Note: the PDK is modified. The flow below ran on ASAP7 with modified .lib files, in which the cells' delays, pin capacitances and power were randomly rescaled. The results are therefore not those of the original ASAP7. The other PDK files (.lef, .gds, wire RC) are unchanged.

$ cat src/rtl/gpio_pkg.sv
// rtl/gpio_pkg.sv - shared address map, limits and types for the gpio_ports block.
package gpio_pkg;

  typedef logic [3:0] gpio_addr_t;

  localparam int         GPIO_NPORTS_MAX = 4;
  localparam int         GPIO_WIDTH_MAX  = 8;

  localparam gpio_addr_t GPIO_A_IER = 4'd8;
  localparam gpio_addr_t GPIO_A_POL = 4'd9;
  localparam gpio_addr_t GPIO_A_IFR = 4'd10;

endpackage

$ cat src/rtl/gpio_sync2.sv
// rtl/gpio_sync2.sv - parametrised-width two-flop synchroniser, sync active-high reset to 0.
module gpio_sync2 #(
  parameter int W = 1
) (
  input  logic         clk,
  input  logic         rst,
  input  logic [W-1:0] d,
  output logic [W-1:0] q
);

  logic [W-1:0] s1_q, s2_q;

  always_ff @(posedge clk) begin
    if (rst) begin
      s1_q <= '0;
      s2_q <= '0;
    end else begin
      s1_q <= d;
      s2_q <= s1_q;
    end
  end

  assign q = s2_q;

endmodule

$ cat src/rtl/gpio_ports.sv
// rtl/gpio_ports.sv - NPORTS x WIDTH bidirectional ports with data/DDR registers and registered reads.
// Define GPIO_EDGE_IRQ_EN to add per-port MSB edge flags, IER/polarity/IFR registers and irq.
module gpio_ports
  import gpio_pkg::*;
#(
  parameter int NPORTS = 2,
  parameter int WIDTH  = 8
) (
  input  logic                    clk,
  input  logic                    rst,
  input  logic                    enable,
  input  logic                    we_n,
  input  gpio_addr_t              A,
  input  logic [WIDTH-1:0]        DI,
  output logic [WIDTH-1:0]        DO,
  output logic                    OE,
  input  logic [NPORTS*WIDTH-1:0] PI,
  output logic [NPORTS*WIDTH-1:0] PO,
  output logic [NPORTS*WIDTH-1:0] POE,
  output logic                    irq
);

  localparam int NW     = NPORTS * WIDTH;
  localparam int PSEL_W = $clog2(GPIO_NPORTS_MAX);

  logic              rd_req, wr_req;
  logic              port_hit, is_ddr;
  logic [PSEL_W-1:0] port_sel;
  logic [NW-1:0]     pi_s, merged;
  logic [NW-1:0]     po_q, po_d, poe_q, poe_d;
  logic [WIDTH-1:0]  port_rdata, irq_rdata;
  logic [WIDTH-1:0]  do_q, do_d;
  logic              oe_q, oe_d;

  assign rd_req   = enable & we_n;
  assign wr_req   = enable & ~we_n;
  assign port_sel = A[PSEL_W:1];
  assign is_ddr   = A[0];
  assign port_hit = ~A[3] && (int'(port_sel) < NPORTS);

  gpio_sync2 #(.W(NW)) u_sync (
    .clk (clk),
    .rst (rst),
    .d   (PI),
    .q   (pi_s)
  );

  // Output pins read back their own register; input pins read the synchronised pad.
  assign merged = (po_q & poe_q) | (pi_s & ~poe_q);

  always_comb begin
    po_d       = po_q;
    poe_d      = poe_q;
    port_rdata = '0;
    for (int p = 0; p < NPORTS; p++) begin
      if (port_hit && (port_sel == PSEL_W'(p))) begin
        port_rdata = is_ddr ? poe_q[p*WIDTH +: WIDTH] : merged[p*WIDTH +: WIDTH];
        if (wr_req) begin
          if (is_ddr) begin
            poe_d[p*WIDTH +: WIDTH] = DI;
          end else begin
            po_d[p*WIDTH +: WIDTH] = DI;
          end
        end
      end
    end
  end

`ifdef GPIO_EDGE_IRQ_EN
  logic [NPORTS-1:0] ier_q, ier_d;
  logic [NPORTS-1:0] pol_q, pol_d;
  logic [NPORTS-1:0] ifr_q, ifr_d;
  logic [NPORTS-1:0] prev_q, cur_msb, edge_hit, di_mask;
  logic              irq_q;

  function automatic logic [WIDTH-1:0] widen(input logic [NPORTS-1:0] v);
    logic [WIDTH-1:0] r;
    r = '0;
    for (int b = 0; b < WIDTH; b++) begin
      if (b < NPORTS) r[b] = v[b % NPORTS];
    end
    return r;
  endfunction

  always_comb begin
    cur_msb = '0;
    di_mask = '0;
    for (int p = 0; p < NPORTS; p++) begin
      cur_msb[p] = pi_s[p*WIDTH + WIDTH - 1];
      di_mask[p] = (p < WIDTH) ? DI[p % WIDTH] : 1'b0;
    end
  end

  assign edge_hit = (pol_q & cur_msb & ~prev_q) | (~pol_q & ~cur_msb & prev_q);

  always_comb begin
    ier_d     = ier_q;
    pol_d     = pol_q;
    ifr_d     = ifr_q;
    irq_rdata = '0;
    case (A)
      GPIO_A_IER: begin
        irq_rdata = widen(ier_q);
        if (wr_req) ier_d = di_mask;
      end
      GPIO_A_POL: begin
        irq_rdata = widen(pol_q);
        if (wr_req) pol_d = di_mask;
      end
      GPIO_A_IFR: begin
        irq_rdata = widen(ifr_q);
        if (rd_req) ifr_d = '0;
        if (wr_req) ifr_d = ifr_q & ~di_mask;
      end
      default: ;
    endcase
    // A fresh edge beats a clear landing in the same cycle.
    ifr_d = ifr_d | edge_hit;
  end

  always_ff @(posedge clk) begin
    if (rst) begin
      ier_q  <= '0;
      pol_q  <= '0;
      ifr_q  <= '0;
      prev_q <= '0;
      irq_q  <= 1'b0;
    end else begin
      ier_q  <= ier_d;
      pol_q  <= pol_d;
      ifr_q  <= ifr_d;
      prev_q <= cur_msb;
      irq_q  <= |(ifr_q & ier_q);
    end
  end

  assign irq = irq_q;
`else
  assign irq_rdata = '0;
  assign irq       = 1'b0;
`endif

  always_comb begin
    do_d = do_q;
    oe_d = 1'b0;
    if (rd_req) begin
      oe_d = 1'b1;
      do_d = port_hit ? port_rdata : irq_rdata;
    end
  end

  always_ff @(posedge clk) begin
    if (rst) begin
      po_q  <= '0;
      poe_q <= '0;
      do_q  <= '0;
      oe_q  <= 1'b0;
    end else begin
      po_q  <= po_d;
      poe_q <= poe_d;
      do_q  <= do_d;
      oe_q  <= oe_d;
    end
  end

  assign PO  = po_q;
  assign POE = poe_q;
  assign DO  = do_q;
  assign OE  = oe_q;

endmodule

$ cat config.mk
export PLATFORM = asap7
export DESIGN_NAME = gpio_ports
export DESIGN_NICKNAME = d
export VERILOG_FILES = /design/src/rtl/gpio_pkg.sv /design/src/rtl/gpio_sync2.sv /design/src/rtl/gpio_ports.sv
export SDC_FILE = /design/constraint.sdc
export NUM_CORES = 1
export LEC_CHECK = 0
export BUFFER_PORTS_ARGS = -buffer_cell BUFx2_ASAP7_75t_R
export CAP_MARGIN = 40
export CORE_ASPECT_RATIO = 0.5
export CORE_MARGIN = 3
export CORE_UTILIZATION = 45
export CORNER = TC
export DETAILED_ROUTE_END_ITERATION = 10
export PLACE_DENSITY = 0.83
export SLEW_MARGIN = 15
export SYNTH_ARGS = -nofsm -noshare
export SYNTH_HDL_FRONTEND = slang
export SYNTH_SLANG_ARGS = --single-unit
export TC_NLDM_LIB_FILES = /design/modified/asap7sc7p5t_AO_RVT_TT_nldm_211120.lib /design/modified/asap7sc7p5t_INVBUF_RVT_TT_nldm_220122.lib /design/modified/asap7sc7p5t_OA_RVT_TT_nldm_211120.lib /design/modified/asap7sc7p5t_SIMPLE_RVT_TT_nldm_211120.lib /design/modified/asap7sc7p5t_SEQ_RVT_TT_nldm_220123.lib
$ cat constraint.sdc
# times in ps, capacitances in fF
create_clock -name clk -period 280 [get_ports clk]
set_input_delay 28 -clock clk [delete_from_list [all_inputs] [get_ports clk]]
set_output_delay 28 -clock clk [all_outputs]
set_load 1 [all_outputs]
$ cat asap7_excerpts/config.mk
# Excerpt of asap7/config.mk
# The design's config.mk overrides what is set with ?=.
export DONT_USE_CELLS          = *x1p*_ASAP7* *xp*_ASAP7*
export DONT_USE_CELLS          += SDF* ICG*
export MIN_ROUTING_LAYER       ?= M2
export MIN_CLK_ROUTING_LAYER   ?= M4
export MAX_ROUTING_LAYER       ?= M7
$ cat asap7_excerpts/tech.lef
# Excerpt of asap7/lef/asap7_tech_1x_201209.lef
LAYER M1
  TYPE ROUTING ;
  DIRECTION VERTICAL ;
  PITCH 0.036 ;
  WIDTH 0.018 ;
END M1
LAYER M2
  TYPE ROUTING ;
  DIRECTION HORIZONTAL ;
  WIDTH 0.018 ;
  PITCH 0.045 0.036 ;
END M2
LAYER M3
  TYPE ROUTING ;
  DIRECTION VERTICAL ;
  PITCH 0.036 ;
  WIDTH 0.018 ;
END M3
LAYER M4
  TYPE ROUTING ;
  DIRECTION HORIZONTAL ;
  PITCH 0.048 ;
  WIDTH 0.024 ;
END M4
LAYER M5
  TYPE ROUTING ;
  DIRECTION VERTICAL ;
  PITCH 0.048 ;
  WIDTH 0.024 ;
END M5
LAYER M6
  TYPE ROUTING ;
  DIRECTION HORIZONTAL ;
  PITCH 0.064 ;
  WIDTH 0.032 ;
END M6
LAYER M7
  TYPE ROUTING ;
  DIRECTION VERTICAL ;
  PITCH 0.064 ;
  WIDTH 0.032 ;
  TYPE ROUTING ;
  DIRECTION VERTICAL ;
END M7
# Excerpt of asap7/lef/asap7sc7p5t_28_R_1x_220121a.lef
SITE asap7sc7p5t
  CLASS CORE ;
  SIZE 0.054 BY 0.270 ;
END asap7sc7p5t
$ cat asap7_excerpts/setRC.tcl
# Excerpt of asap7/setRC.tcl
# kohm/um and fF/um, for estimates until the routed wires are extracted.
set_layer_rc -layer M2 -resistance 4.62311E-02 -capacitance 1.84542E-01
set_layer_rc -layer M3 -resistance 3.63251E-02 -capacitance 1.53955E-01
set_layer_rc -layer M4 -resistance 2.03083E-02 -capacitance 1.89434E-01
set_layer_rc -layer M5 -resistance 1.93005E-02 -capacitance 1.71593E-01
set_layer_rc -layer M6 -resistance 1.18619E-02 -capacitance 1.76146E-01
set_layer_rc -layer M7 -resistance 1.25311E-02 -capacitance 1.47030E-01
set_wire_rc -signal -resistance 3.23151E-02 -capacitance 1.73323E-01
set_wire_rc -clock -resistance 5.13971E-02 -capacitance 1.44549E-01
$ cat asap7_excerpts/modified/cells.lib
/* modified .lib (not the original values) */
/* Excerpt of the modified library that the flow read. Cells: for some kinds of gate, the type with
   the most total area after synthesis of run 1. Some cells of the worst setup path after layout of
   run 1 are included. Some of that path's arcs have their delay table, with only the index points
   near the path's slews and loads. Further tables are examples, with their first few index points
   only. Units and nominal conditions, the same in each file, are given once. Other cells,
   attributes and tables are omitted. */
/* /design/modified/asap7sc7p5t_AO_RVT_TT_nldm_211120.lib (modified) */
library (asap7sc7p5t_AO_RVT_TT_nldm_211120) {
  delay_model : table_lookup;
  capacitive_load_unit (1,ff);
  leakage_power_unit : "1pW";
  time_unit : "1ps";
  voltage_unit : "1V";
  nom_voltage : 0.7;
  lu_table_template (delay_template_7x7_x1) {
    variable_1 : input_net_transition;
    variable_2 : total_output_net_capacitance;
  }
  cell (AOI21x1_ASAP7_75t_R) {
    area : 0.11664;
    leakage_power () {
      value : 212.022;
    }
    pin (Y) {
      direction : output;
      function : "(!A1 * !B) + (!A2 * !B)";
      max_capacitance : 23.04;
      timing () {
        related_pin : "A1";
        timing_sense : negative_unate;
        timing_type : combinational;
        cell_rise (delay_template_7x7_x1) {
          index_1 ("5, 10, 20");
          index_2 ("0.36, 0.72, 1.44");
          values ( \
            "12.0893, 14.3501, 18.6943", \
            "13.9346, 16.174, 20.5441", \
            "16.6879, 19.3837, 24.2402" \
          );
        }
      }
    }
    pin (A1) {
      direction : input;
      capacitance : 1.15702;
    }
    pin (A2) {
      direction : input;
      capacitance : 1.00182;
    }
    pin (B) {
      direction : input;
      capacitance : 1.17974;
    }
  }
}
/* /design/modified/asap7sc7p5t_INVBUF_RVT_TT_nldm_220122.lib (modified) */
library (asap7sc7p5t_INVBUF_RVT_TT_nldm_211120) {
  lu_table_template (delay_template_7x7_x1) {
    variable_1 : input_net_transition;
    variable_2 : total_output_net_capacitance;
  }
  cell (BUFx12f_ASAP7_75t_R) {
    area : 0.26244;
    leakage_power () {
      value : 1309.67;
    }
    pin (Y) {
      direction : output;
      function : "A";
      max_capacitance : 368.64;
    }
    pin (A) {
      direction : input;
      capacitance : 2.03831;
    }
  }
  cell (BUFx3_ASAP7_75t_R) {
    area : 0.08748;
    pin (Y) {
      direction : output;
      function : "A";
      max_capacitance : 92.16;
      timing () {
        related_pin : "A";
        timing_sense : positive_unate;
        timing_type : combinational;
        cell_rise (delay_template_7x7_x1) {
          index_1 ("40, 80");
          index_2 ("1.44, 2.88, 5.76");
          values ( \
            "37.9281, 41.5421, 47.8477", \
            "48.3713, 52.182, 58.546" \
          );
        }
      }
    }
    pin (A) {
      direction : input;
      capacitance : 0.547743;
    }
  }
  cell (BUFx6f_ASAP7_75t_R) {
    area : 0.1458;
    pin (Y) {
      direction : output;
      function : "A";
      max_capacitance : 184.32;
      timing () {
        related_pin : "A";
        timing_sense : positive_unate;
        timing_type : combinational;
        cell_rise (delay_template_7x7_x1) {
          index_1 ("5, 10, 20, 40");
          index_2 ("2.88, 5.76");
          values ( \
            "21.7396, 25.3234", \
            "24.3015, 27.8779", \
            "29.1937, 32.7557", \
            "36.5712, 40.2422" \
          );
        }
      }
    }
    pin (A) {
      direction : input;
      capacitance : 1.0465;
    }
  }
  cell (INVx1_ASAP7_75t_R) {
    area : 0.04374;
    leakage_power () {
      value : 79.2961;
    }
    pin (Y) {
      direction : output;
      function : "!A";
      max_capacitance : 46.08;
      timing () {
        related_pin : "A";
        timing_sense : negative_unate;
        timing_type : combinational;
        cell_rise (delay_template_7x7_x1) {
          index_1 ("40, 80, 160");
          index_2 ("0.72, 1.44, 2.88");
          values ( \
            "26.8297, 35.3946, 48.2837", \
            "36.0533, 48.0908, 66.2466", \
            "48.8465, 65.501, 90.7343" \
          );
        }
      }
    }
    pin (A) {
      direction : input;
      capacitance : 0.805906;
    }
  }
}
/* /design/modified/asap7sc7p5t_OA_RVT_TT_nldm_211120.lib (modified) */
library (asap7sc7p5t_OA_RVT_TT_nldm_211120) {
  lu_table_template (delay_template_7x7_x1) {
    variable_1 : input_net_transition;
    variable_2 : total_output_net_capacitance;
  }
  power_lut_template (power_template_7x7_x1) {
    variable_1 : input_transition_time;
    variable_2 : total_output_net_capacitance;
  }
  cell (OA211x2_ASAP7_75t_R) {
    area : 0.11664;
    leakage_power () {
      value : 247.176;
    }
    pin (Y) {
      direction : output;
      function : "(A1 * B * C) + (A2 * B * C)";
      max_capacitance : 92.16;
      timing () {
        related_pin : "A1";
        timing_sense : positive_unate;
        timing_type : combinational;
        cell_rise (delay_template_7x7_x1) {
          index_1 ("5, 10");
          index_2 ("1.44, 2.88");
          values ( \
            "53.6614, 62.2013", \
            "56.5355, 65.0861" \
          );
        }
      }
      internal_power () {
        related_pin : "C";
        when : "(!A1 * A2 * B)";
        rise_power (power_template_7x7_x1) {
          index_1 ("5, 10, 20");
          index_2 ("1.44, 2.88");
          values ( \
            "0.355779, 0.367466", \
            "0.352053, 0.364003", \
            "0.349399, 0.360432" \
          );
        }
      }
    }
    pin (A1) {
      direction : input;
      capacitance : 0.605234;
    }
    pin (A2) {
      direction : input;
      capacitance : 0.640966;
    }
    pin (B) {
      direction : input;
      capacitance : 0.488327;
    }
    pin (C) {
      direction : input;
      capacitance : 0.501523;
    }
  }
}
/* /design/modified/asap7sc7p5t_SIMPLE_RVT_TT_nldm_211120.lib (modified) */
library (asap7sc7p5t_SIMPLE_RVT_TT_nldm_211120) {
  lu_table_template (delay_template_7x7_x1) {
    variable_1 : input_net_transition;
    variable_2 : total_output_net_capacitance;
  }
  power_lut_template (power_template_7x7_x1) {
    variable_1 : input_transition_time;
    variable_2 : total_output_net_capacitance;
  }
  cell (AND2x2_ASAP7_75t_R) {
    area : 0.08748;
    leakage_power () {
      value : 152.782;
    }
    pin (Y) {
      direction : output;
      function : "(A * B)";
      max_capacitance : 92.16;
      timing () {
        related_pin : "A";
        timing_sense : positive_unate;
        timing_type : combinational;
        cell_rise (delay_template_7x7_x1) {
          index_1 ("5, 10, 20");
          index_2 ("1.44, 2.88, 5.76");
          values ( \
            "25.5081, 30.2117, 38.3839", \
            "27.0981, 31.7876, 39.9913", \
            "30.1285, 34.81, 42.9927" \
          );
        }
      }
    }
    pin (A) {
      direction : input;
      capacitance : 0.521992;
    }
    pin (B) {
      direction : input;
      capacitance : 0.568428;
    }
  }
  cell (NAND2x1_ASAP7_75t_R) {
    area : 0.08748;
    leakage_power () {
      value : 111.307;
    }
    pin (Y) {
      direction : output;
      function : "(!A) + (!B)";
      max_capacitance : 46.08;
      timing () {
        related_pin : "A";
        timing_sense : negative_unate;
        timing_type : combinational;
        cell_rise (delay_template_7x7_x1) {
          index_1 ("5, 10");
          index_2 ("0.72, 1.44");
          values ( \
            "16.6034, 21.3461", \
            "19.348, 24.2464" \
          );
        }
      }
      internal_power () {
        related_pin : "B";
        rise_power (power_template_7x7_x1) {
          index_1 ("5, 10");
          index_2 ("0.72, 1.44, 2.88");
          values ( \
            "0.213285, 0.221769, 0.228641", \
            "0.204894, 0.211541, 0.21923" \
          );
        }
      }
    }
    pin (A) {
      direction : input;
      capacitance : 1.02979;
    }
    pin (B) {
      direction : input;
      capacitance : 1.02994;
    }
  }
  cell (NOR2x1_ASAP7_75t_R) {
    area : 0.08748;
    leakage_power () {
      value : 88.6278;
    }
    pin (Y) {
      direction : output;
      function : "(!A * !B)";
      max_capacitance : 46.08;
      timing () {
        related_pin : "A";
        timing_sense : negative_unate;
        timing_type : combinational;
        cell_rise (delay_template_7x7_x1) {
          index_1 ("5, 10");
          index_2 ("0.72, 1.44, 2.88");
          values ( \
            "18.7072, 24.3624, 35.5031", \
            "21.738, 27.4378, 38.6364" \
          );
        }
      }
    }
    pin (A) {
      direction : input;
      capacitance : 1.14155;
    }
    pin (B) {
      direction : input;
      capacitance : 1.15959;
    }
  }
  cell (OR3x1_ASAP7_75t_R) {
    area : 0.08748;
    leakage_power () {
      value : 100.762;
    }
    pin (Y) {
      direction : output;
      function : "(A) + (B) + (C)";
      max_capacitance : 46.08;
      timing () {
        related_pin : "A";
        timing_sense : positive_unate;
        timing_type : combinational;
        cell_rise (delay_template_7x7_x1) {
          index_1 ("5, 10, 20");
          index_2 ("0.72, 1.44");
          values ( \
            "17.5622, 21.6018", \
            "19.7741, 23.8061", \
            "23.5691, 27.6108" \
          );
        }
      }
    }
    pin (A) {
      direction : input;
      capacitance : 0.703896;
    }
    pin (B) {
      direction : input;
      capacitance : 0.658144;
    }
    pin (C) {
      direction : input;
      capacitance : 0.658484;
    }
  }
  cell (TIELOx1_ASAP7_75t_R) {
    area : 0.04374;
    leakage_power () {
      value : 2.59928;
    }
    pin (L) {
      direction : output;
      function : "0";
    }
  }
}
/* /design/modified/asap7sc7p5t_SEQ_RVT_TT_nldm_220123.lib (modified) */
library (asap7sc7p5t_SEQ_RVT_TT_nldm_220123) {
  lu_table_template (delay_template_7x7) {
    variable_1 : input_net_transition;
    variable_2 : total_output_net_capacitance;
  }
  power_lut_template (passive_power_template_7x1) {
    variable_1 : input_transition_time;
  }
  cell (DFFHQNx1_ASAP7_75t_R) {
    area : 0.2916;
    leakage_power () {
      value : 255.008;
    }
    pin (QN) {
      direction : output;
      function : "IQN";
      max_capacitance : 46.08;
      timing () {
        related_pin : "CLK";
        timing_sense : non_unate;
        timing_type : rising_edge;
        cell_fall (delay_template_7x7) {
          index_1 ("40, 80, 160");
          index_2 ("1.44, 2.88, 5.76");
          values ( \
            "104.77, 118.985, 140.244", \
            "117.999, 132.223, 153.494", \
            "135.841, 150.059, 171.332" \
          );
        }
      }
    }
    pin (CLK) {
      direction : input;
      capacitance : 0.583925;
      internal_power () {
        when : "(!D * !QN)";
        fall_power (passive_power_template_7x1) {
          index_1 ("5, 10");
          values ( \
            "0.969785, 0.963984" \
          );
        }
      }
    }
    pin (D) {
      direction : input;
      capacitance : 0.687351;
    }
    ff (IQN,IQNN) {
      clocked_on : "CLK";
      next_state : "!D";
    }
  }
}
Results with the modified .lib:
# == Word level (Yosys, flattened, before mapping) ==
# Index checks and enable logic that the tools add are counted.
# totals
reg_bits,73
input_bits,32
out_inout_bits,42
word_cells,33
# op_classes
n_lt_le_gt_ge,1
eq_ne,1
muxes,6
n_bitwise,9
n_reduce_logical,8
# ops
cell,n
2-to-1 mux 8 bit,5
AND 16 bit,2
inverter 16 bit,1
OR 16 bit,1
AND reduction 3 bit,4
logical AND 1 bit,3
inverter 1 bit,3
AND 1 bit,2
== test 2 x 1 -> 1 bit (second input constant),1
zero test 2 bit,1
less-than comparator 2 bit (second input constant),1
2-to-1 mux 1 bit,1

# == Depth between registers and ports, before layout ==
# Gate-level depths: netlist of run 1.
# logic_depth
ltp_word,7
ltp_mapped,6
ltp_nobuf,4

# == Modules after synthesis ==
# Synthesis of run 1 repeated with hierarchy kept, for this count alone.
# hier_totals
hier_cells,327
area_unflattened_um2,45.067
# modules_own_cells
module,n_inst,cells_per_inst,area_each_um2,seq_area_each_um2
gpio_ports,1,243,30.137,11.956
gpio_sync2,1,84,14.930,9.331

# == Worst setup path after synthesis of run 1 ==
# No wires, ideal clock.
# synth_timing
kind,input to register
startpoint,in we_n
endpoint,reg poe_q[13] (netlist: POE[13])
setup_ps,35.0
t_arrival_ps,286.2
t_required_ps,245.0
path_slack_ps,-41.2
path_stages,6
n_path_buf,3
cell_sequence,BUFx2 -> OR5x1 -> BUFx6f -> BUFx12f -> NAND2x1 -> OA211x2
# synth_via
elab_chain_cells,3
# synth_lines
element,line,rtl
"start, declared",gpio_ports.sv:12,"input logic we_n,"
inverter 1 bit,gpio_ports.sv:36,assign wr_req = enable & ~we_n;
AND 1 bit,gpio_ports.sv:36,
AND reduction 3 bit (no line),-,
"end signal, assigned",gpio_ports.sv:160,poe_q <= poe_d;
"end, declared",gpio_ports.sv:30,"logic [NW-1:0] po_q, po_d, poe_q, poe_d;"
# Every way passes these cells.
# A chain may end at the register's enable or synchronous reset.

# == Worst setup path in the final report of run 1 ==
# layout_timing
startpoint,reg poe_q[0] (netlist: POE[0])
endpoint,out POE[0]
# layout_lines
element,line,rtl
"end, declared",gpio_ports.sv:19,"output logic [NPORTS*WIDTH-1:0] POE,"
# No word-level cell between the ends.

# == Use of the excerpt's cells after synthesis of run 1 ==
# synth_cell_usage
cell,n,area_um2
DFFHQNx1,73,21.287
OA211x2,31,3.616
NAND2x1,32,2.799
INVx1,53,2.318
NOR2x1,24,2.100
OR3x1,17,1.487
AND2x2,16,1.400
AOI21x1,9,1.050
BUFx12f,4,1.050
BUFx6f,4,0.583
BUFx3,1,0.087
TIELOx1,1,0.044
other types (11),56,5.249
total,321,43.069

# == Worst setup path after layout of run 1, arc by arc ==
# Extracted parasitics: loads include the wires, and delays are computed at the effective capacitance, not at the whole load.
# layout_launch
kind,register to output
launch_clock_arrival_ps,100.4
# layout_path_arcs
cell,arc,edge_in_out,wire_delay_in_ps,input_slew_ps,load_fF,cell_delay_ps
DFFHQNx1,CLK to QN,rise to fall,0.0,40.9,1.81,108.7
INVx1,A to Y,fall to rise,0.2,48.0,2.13,44.4
BUFx3,A to Y,rise to rise,0.5,53.1,1.71,42.0
BUFx6f,A to Y,rise to rise,0.2,16.3,1.97,26.2
# layout_path_end
t_arrival_ps,323.0
t_required_ps,252.0
path_slack_ps,-71.0

Results with the modified .lib:
==> results of run 1 <==
[power by group through the flow]
stage	clock [mW]	combinational (mW)	sequential [mW]
floorplan	0	0.0351	0.557
global placement	0	0.0576	0.557
detailed placement	0	0.0582	0.557
CTS	0.222	0.0784	0.533
global route	0.233	0.0848	0.533
finish	0.223	0.0824	0.533
[final timing paths]
| check | depth (start not counted) | to | slack [ps] | from |
|---|---|---|---|---|
| worst max-delay path | 3 | POE[0] | -71 | POE[0] |
| worst min-delay path | 5 | u_sync.s1_q[14] | 18 | PI[14] |
| worst max register to register | 5 | DO[0] | -58 | POE[0] |
| worst min register to register | 1 | u_sync.q[1] | 94 | u_sync.s1_q[1] |
[registers in the layout, summed over array words and instances, names as in the netlist]
signal / cells
PO: 16
u_sync.s1_q: 16
u_sync.q: 16
OE: 1
POE: 16
DO: 8
[cells in the mapped netlist, types with 2 or more instances]
cell,n
AOI21x1,9
NOR2x1,24
BUFx12f,4
BUFx2,13
OR5x1,5
AND3x1,8
INVx1,53
NAND2x1,32
DFFHQNx1,73
AND2x2,16
AND4x1,2
OA211x2,31
OR3x1,17
AO21x1,9
OA21x2,14
BUFx6f,4
[critical path: cells and delay by family (launching register included)]
| kind | cells | cell delay, ps |
|---|---|---|
| DFF | 1 | 109 |
| buffers and inverters | 3 | 113 |
[cell families (layout without fill, tap and decap cells)]
| group | Yosys count | after routing | synth area share |
|---|---|---|---|
| other | 1 | 1 | 0.00102 |
| AO/OA/AOI/OAI | 64 | 64 | 0.162 |
| AND/OR/NAND/NOR | 107 | 107 | 0.225 |
| buffers and inverters | 76 | 313 | 0.117 |
| flip-flops | 73 | 73 | 0.494 |
[final cells by class]
| type | count | area share |
|---|---|---|
| timing repair buffer | 243 | 0.327 |
| clock buffer | 9 | 0.0142 |
| clock inverter | 7 | 0.00856 |
| tap | 48 | 0.0216 |
| tie | 1 | 0.000676 |
| sequential | 73 | 0.329 |
| inverter | 54 | 0.0370 |
| multi-input combinational | 171 | 0.262 |
[timing repair]
| item | 4_1_cts | 5_1_grt |
|---|---|---|
| setup buffers | 40 | 15 |
| pin swaps | 2 | 16 |
| cloned | 0 | 0 |
| gates resized for setup | 54 | 4 |
| hold endpoints to repair | 50 | 0 |
| hold buffers | 60 | 0 |
| setup endpoints to repair | 48 | 52 |
[layer usage]
layer,track usage,routed length [um]
M7,0.00227,6
M6,0,0
M5,0.0332,105
M4,0.0288,177
M3,0.127,726
M2,0.102,403
==> flow_metrics.tcl, run 1 <==
set metrics [dict create \
    status "finished with violations" \
    violations "setup timing" \
    switching_power_mw 0.174 \
    ys_types 23 \
    maxSlewViolCount 0 \
    final_cells 606 \
    yosysSeqAreaShare 0.494 \
    routedWlPerCell_um 2.34 \
    fin_tns_setup_ps -1762 \
    vias 3985 \
    nNetsFinal 585 \
    irDropWorstVdd_v 0.00341 \
    finalHoldViolCount 0 \
    critPathKind "reg2out" \
    synth_top_area_share 0.494 \
    place_inst 477 \
    grt_max_degree 23 \
    clkPwrFrac 0.266 \
    numCtsBuffers 9 \
    tightest_slew_ps 99.4 \
    firstDrtPassIters 4 \
    synthCells 321 \
    area_growth_pct 50.2 \
    io_pins 74 \
    critPathSlowestCell "DFFHQNx1" \
    setup_viol 52 \
    mostFrequentLayoutCells "130 x BUFx3, 91 x BUFx2, 73 x DFFHQNx1" \
    maxCapViolations 0 \
    cts_buffer_depth 2 \
    p_comb_frac 0.098 \
    tritoncts "built" \
    postLayoutCellArea_um2 64.7 \
    synth.area.top_cells "DFFHQNx1 49%, OA211x2 8.4%, NAND2x1 6.5%" \
    start_util 0.483 \
    hpwl_um 812 \
    pre_cts_ws_ps -61.4 \
    port_buffers 72 \
    overflow 0 \
    crit_required_ps 252 \
    final_common_cell "BUFx3" \
    die_area_um2 256 \
    max_clock_freq_mhz 2850 \
    die_height_um 12.9 \
    grtUsageTotal 0.0602 \
    fp.dieW_um 19.8 \
    vias_per_cell 6.58 \
    arrival_ps 323 \
    slew_headroom 0.689 \
    diodes 0 \
    cpPeakStageDelay_ps 109 \
    ys_warn_count 1 \
    hold_ws_ps 18.0 \
    cts_htree_levels 3 \
    place.gp.congestion 0.544 \
    leakage_nw 111 \
    coreArea_um2 89.2 \
    intPower_mw 0.665 \
    multi_input_comb_area_um2 16.9 \
    finClkSkew_ps 6.42 \
    nFillCells 370 \
    total_power_mw 0.839 \
    cts_sinks 73 \
    syn_nets 353 \
    syn_area_um2 43.1 \
    clk_latency_ps 101 \
    crit_fanout 2 \
    placed_area_um2 52.7 \
    grt_pass1_vias 3696 \
    seqCellArea_um2 21.3 \
    layout-drive-gt1-share 0.588 \
    rsz0062_at_grt "yes" \
    fin_util 0.725 \
    synth_top_flop_cell "DFFHQNx1" \
    rows 24 \
    drc 0 \
    period_needed_ps 351 \
    root_buffer "BUFx4" \
    clk_pin_slew_ps 41 \
    ys_ff_latch 73 \
    hold_path_class "in2reg" \
    drt_first_iter_violations 66 \
    synth_top_area_cell "DFFHQNx1" \
    seq_power_share 0.636 \
    synthArstFlopShare 0 \
    swShare 0.207 \
    ant_nets 0 \
    grt_pass1_wl_mm 1.91 \
    postLayoutSetupSlackWorst_ps -71.0 \
    end_kind "output port" \
    start_kind "flop" \
    crit_chain "INVx1 > BUFx3 > BUFx6f" \
    power_density_nw_per_um2 13000 \
    postSynthAreaPerCell_um2 0.134 \
    wl_mm 1.42 \
    min_period_over_period 1.25 \
]
(Power assumes the default switching activity.)
==> inputs of run 2 (changes only) <==
CTS_CLUSTER_DIAMETER = 5   (was default)
REMOVE_ABC_BUFFERS = 1   (was default)
SKIP_LAST_GASP = 1   (was default)
Results with the modified .lib:
==> run 2 against run 1 <==
Effect of this change: the run still ends with setup timing unresolved; via count fell by 6.1%; worst hold slack got worse by 4.8 ps; combinational power fell by 2.7%; cell count fell by 3.3%; highest routed layer is now M5; first-iteration DRC count rose by 47%; core utilization fell by 2.1 points; global-route usage barely moved.
==> flow_metrics.tcl, run 2 (same netlist as run 1, synthesis figures left out) <==
set metrics [dict create \
    vias_per_cell 6.38 \
    end_kind "output port" \
    maxSlewViolCount 0 \
    crit_chain "INVx1 > BUFx3 > BUFx6f" \
    cts_htree_levels 3 \
    min_period_over_period 1.20 \
    max_clock_freq_mhz 2970 \
    drt_first_iter_violations 97 \
    mostFrequentLayoutCells "116 x BUFx3, 88 x BUFx2, 73 x DFFHQNx1" \
    place.gp.congestion 0.535 \
    diodes 0 \
    cts_buffer_depth 2 \
    overflow 0 \
    root_buffer "BUFx4" \
    fin_tns_setup_ps -1437 \
    r2r_slack_ps -44 \
    wl_mm 1.29 \
    whs_endpoint "PO[1]" \
    hold_path_class "in2reg" \
    place_inst 472 \
    leakage_nw 104 \
    reg2reg_from "PO[3]" \
    grt_pass1_vias 3531 \
    grt_max_degree 18 \
    hold_depth 3 \
    ant_nets 0 \
    firstDrtPassIters 4 \
    violations "setup timing" \
    drt-m2-wl_um 366 \
    power_density_nw_per_um2 13500 \
    tritoncts "built" \
    clk_pin_slew_ps 44 \
    period_needed_ps 337 \
    hpwl_um 771 \
    wl_m4_um 170 \
    drc 0 \
    wl_m3_um 660 \
    numCtsBuffers 9 \
    rsz0062_at_grt "yes" \
    cpPeakStageDelay_ps 109 \
    die_area_um2 256 \
    area_growth_pct 45.8 \
    die_height_um 12.9 \
    start_util 0.483 \
    postLayoutSetupSlackWorst_ps -56.6 \
    hold_ws_ps 13.2 \
    crit_fanout 2 \
    maxCapViolations 0 \
    grt_pass1_wl_mm 1.88 \
    crit_required_ps 252 \
    critPathSlowestCell "DFFHQNx1" \
    finalHoldViolCount 0 \
    tightest_slew_ps 119 \
    vias 3740 \
    r2r_cells 5 \
    path_buf_inv 3 \
    setup_viol 50 \
    final_common_cell "BUFx3" \
    port_buffers 72 \
    coreArea_um2 89.2 \
    arrival_ps 309 \
    finClkSkew_ps 8.06 \
    fp.dieW_um 19.8 \
    status "finished with violations" \
    start_kind "flop" \
    timing.rr.end "DO[3]" \
    hold_start "rst" \
    rows 24 \
    nNetsFinal 565 \
    io_pins 74 \
    slew_headroom 0.629 \
    nFillCells 364 \
    irDropWorstVdd_v 0.00405 \
    cts_sinks 73 \
    cp_top_family "flip-flops" \
    routedWlPerCell_um 2.20 \
    final_cells 586 \
    worst-path-stages 3 \
    grtUsageTotal 0.0599 \
    clk_latency_ps 101 \
    layout-drive-gt1-share 0.567 \
    critPathKind "reg2out" \
]
[run 2: metal layers]
metal | up-vias | part of all wire | GRT usage
M1 | 1452 | - | -
M2 | 1908 | 0.28 | 0.108
M3 | 308 | 0.51 | 0.129
M4 | 72 | 0.13 | 0.0239
M5 | 0 | 0.071 | 0.0293
M6 | 0 | 0 | 0
M7 | - | 0 | 0
[run 2: area by class of cell]
cell class                 instances  area (um^2)  share of cell area
timing repair buffer             223         19.3               0.308
tap                               48         1.40              0.0223
multi-input combinational        171         16.8               0.267
tie                                1       0.0437            0.000696
clock buffer                      11         1.24              0.0197
clock inverter                     5        0.365             0.00580
inverter                          54         2.39              0.0381
sequential                        73         21.3               0.339
[run 2: report_power, final]
group          internal [mW]  total (mW)  switching [mW]
sequential             0.529       0.533         0.00415
combinational         0.0488      0.0802          0.0314
clock                  0.105       0.235           0.130
total                  0.683       0.849           0.165
[run 2: how the worst max path moves through the flow]
stage	start	to	slack (ps)
final	POE[6]	POE[6]	-57
after global routing	POE[2]	POE[2]	-70
after CTS	POE[2]	POE[2]	-54
after detailed placement	A[2]	POE[3]	-62
after global placement	A[3]	DO[4]	-63
after floorplan	rst	DO[1]	-159
[run 2: repair_timing]
action	CTS	global route
gates resized for setup	48	1
endpoints found under the setup margin	48	52
hold buffers	57	0
setup buffers	38	6
hold endpoints to repair	48	0
pin swaps	8	15
[run 2: through the flow]
step	util	area (um^2)	total power, mW	setup WS (ps)
4_1_cts	0.700	62.5	0.843	-53.5
2_1_floorplan	-	40.4	0.584	-159
6_report	0.704	62.8	0.849	-56.6
3_3_place_gp	0.587	52.4	0.616	-62.8
5_1_grt	0.704	62.8	0.861	-69.8
3_5_place_dp	0.587	52.4	0.616	-62.5
[run 2: worst register-to-register path, delay by kind of cell (launching register included)]
kind / cells / stage delay (ps)
simple gates: 1 / 42
compound gates: 2 / 108
flops: 1 / 105
buf+inv: 2 / 70
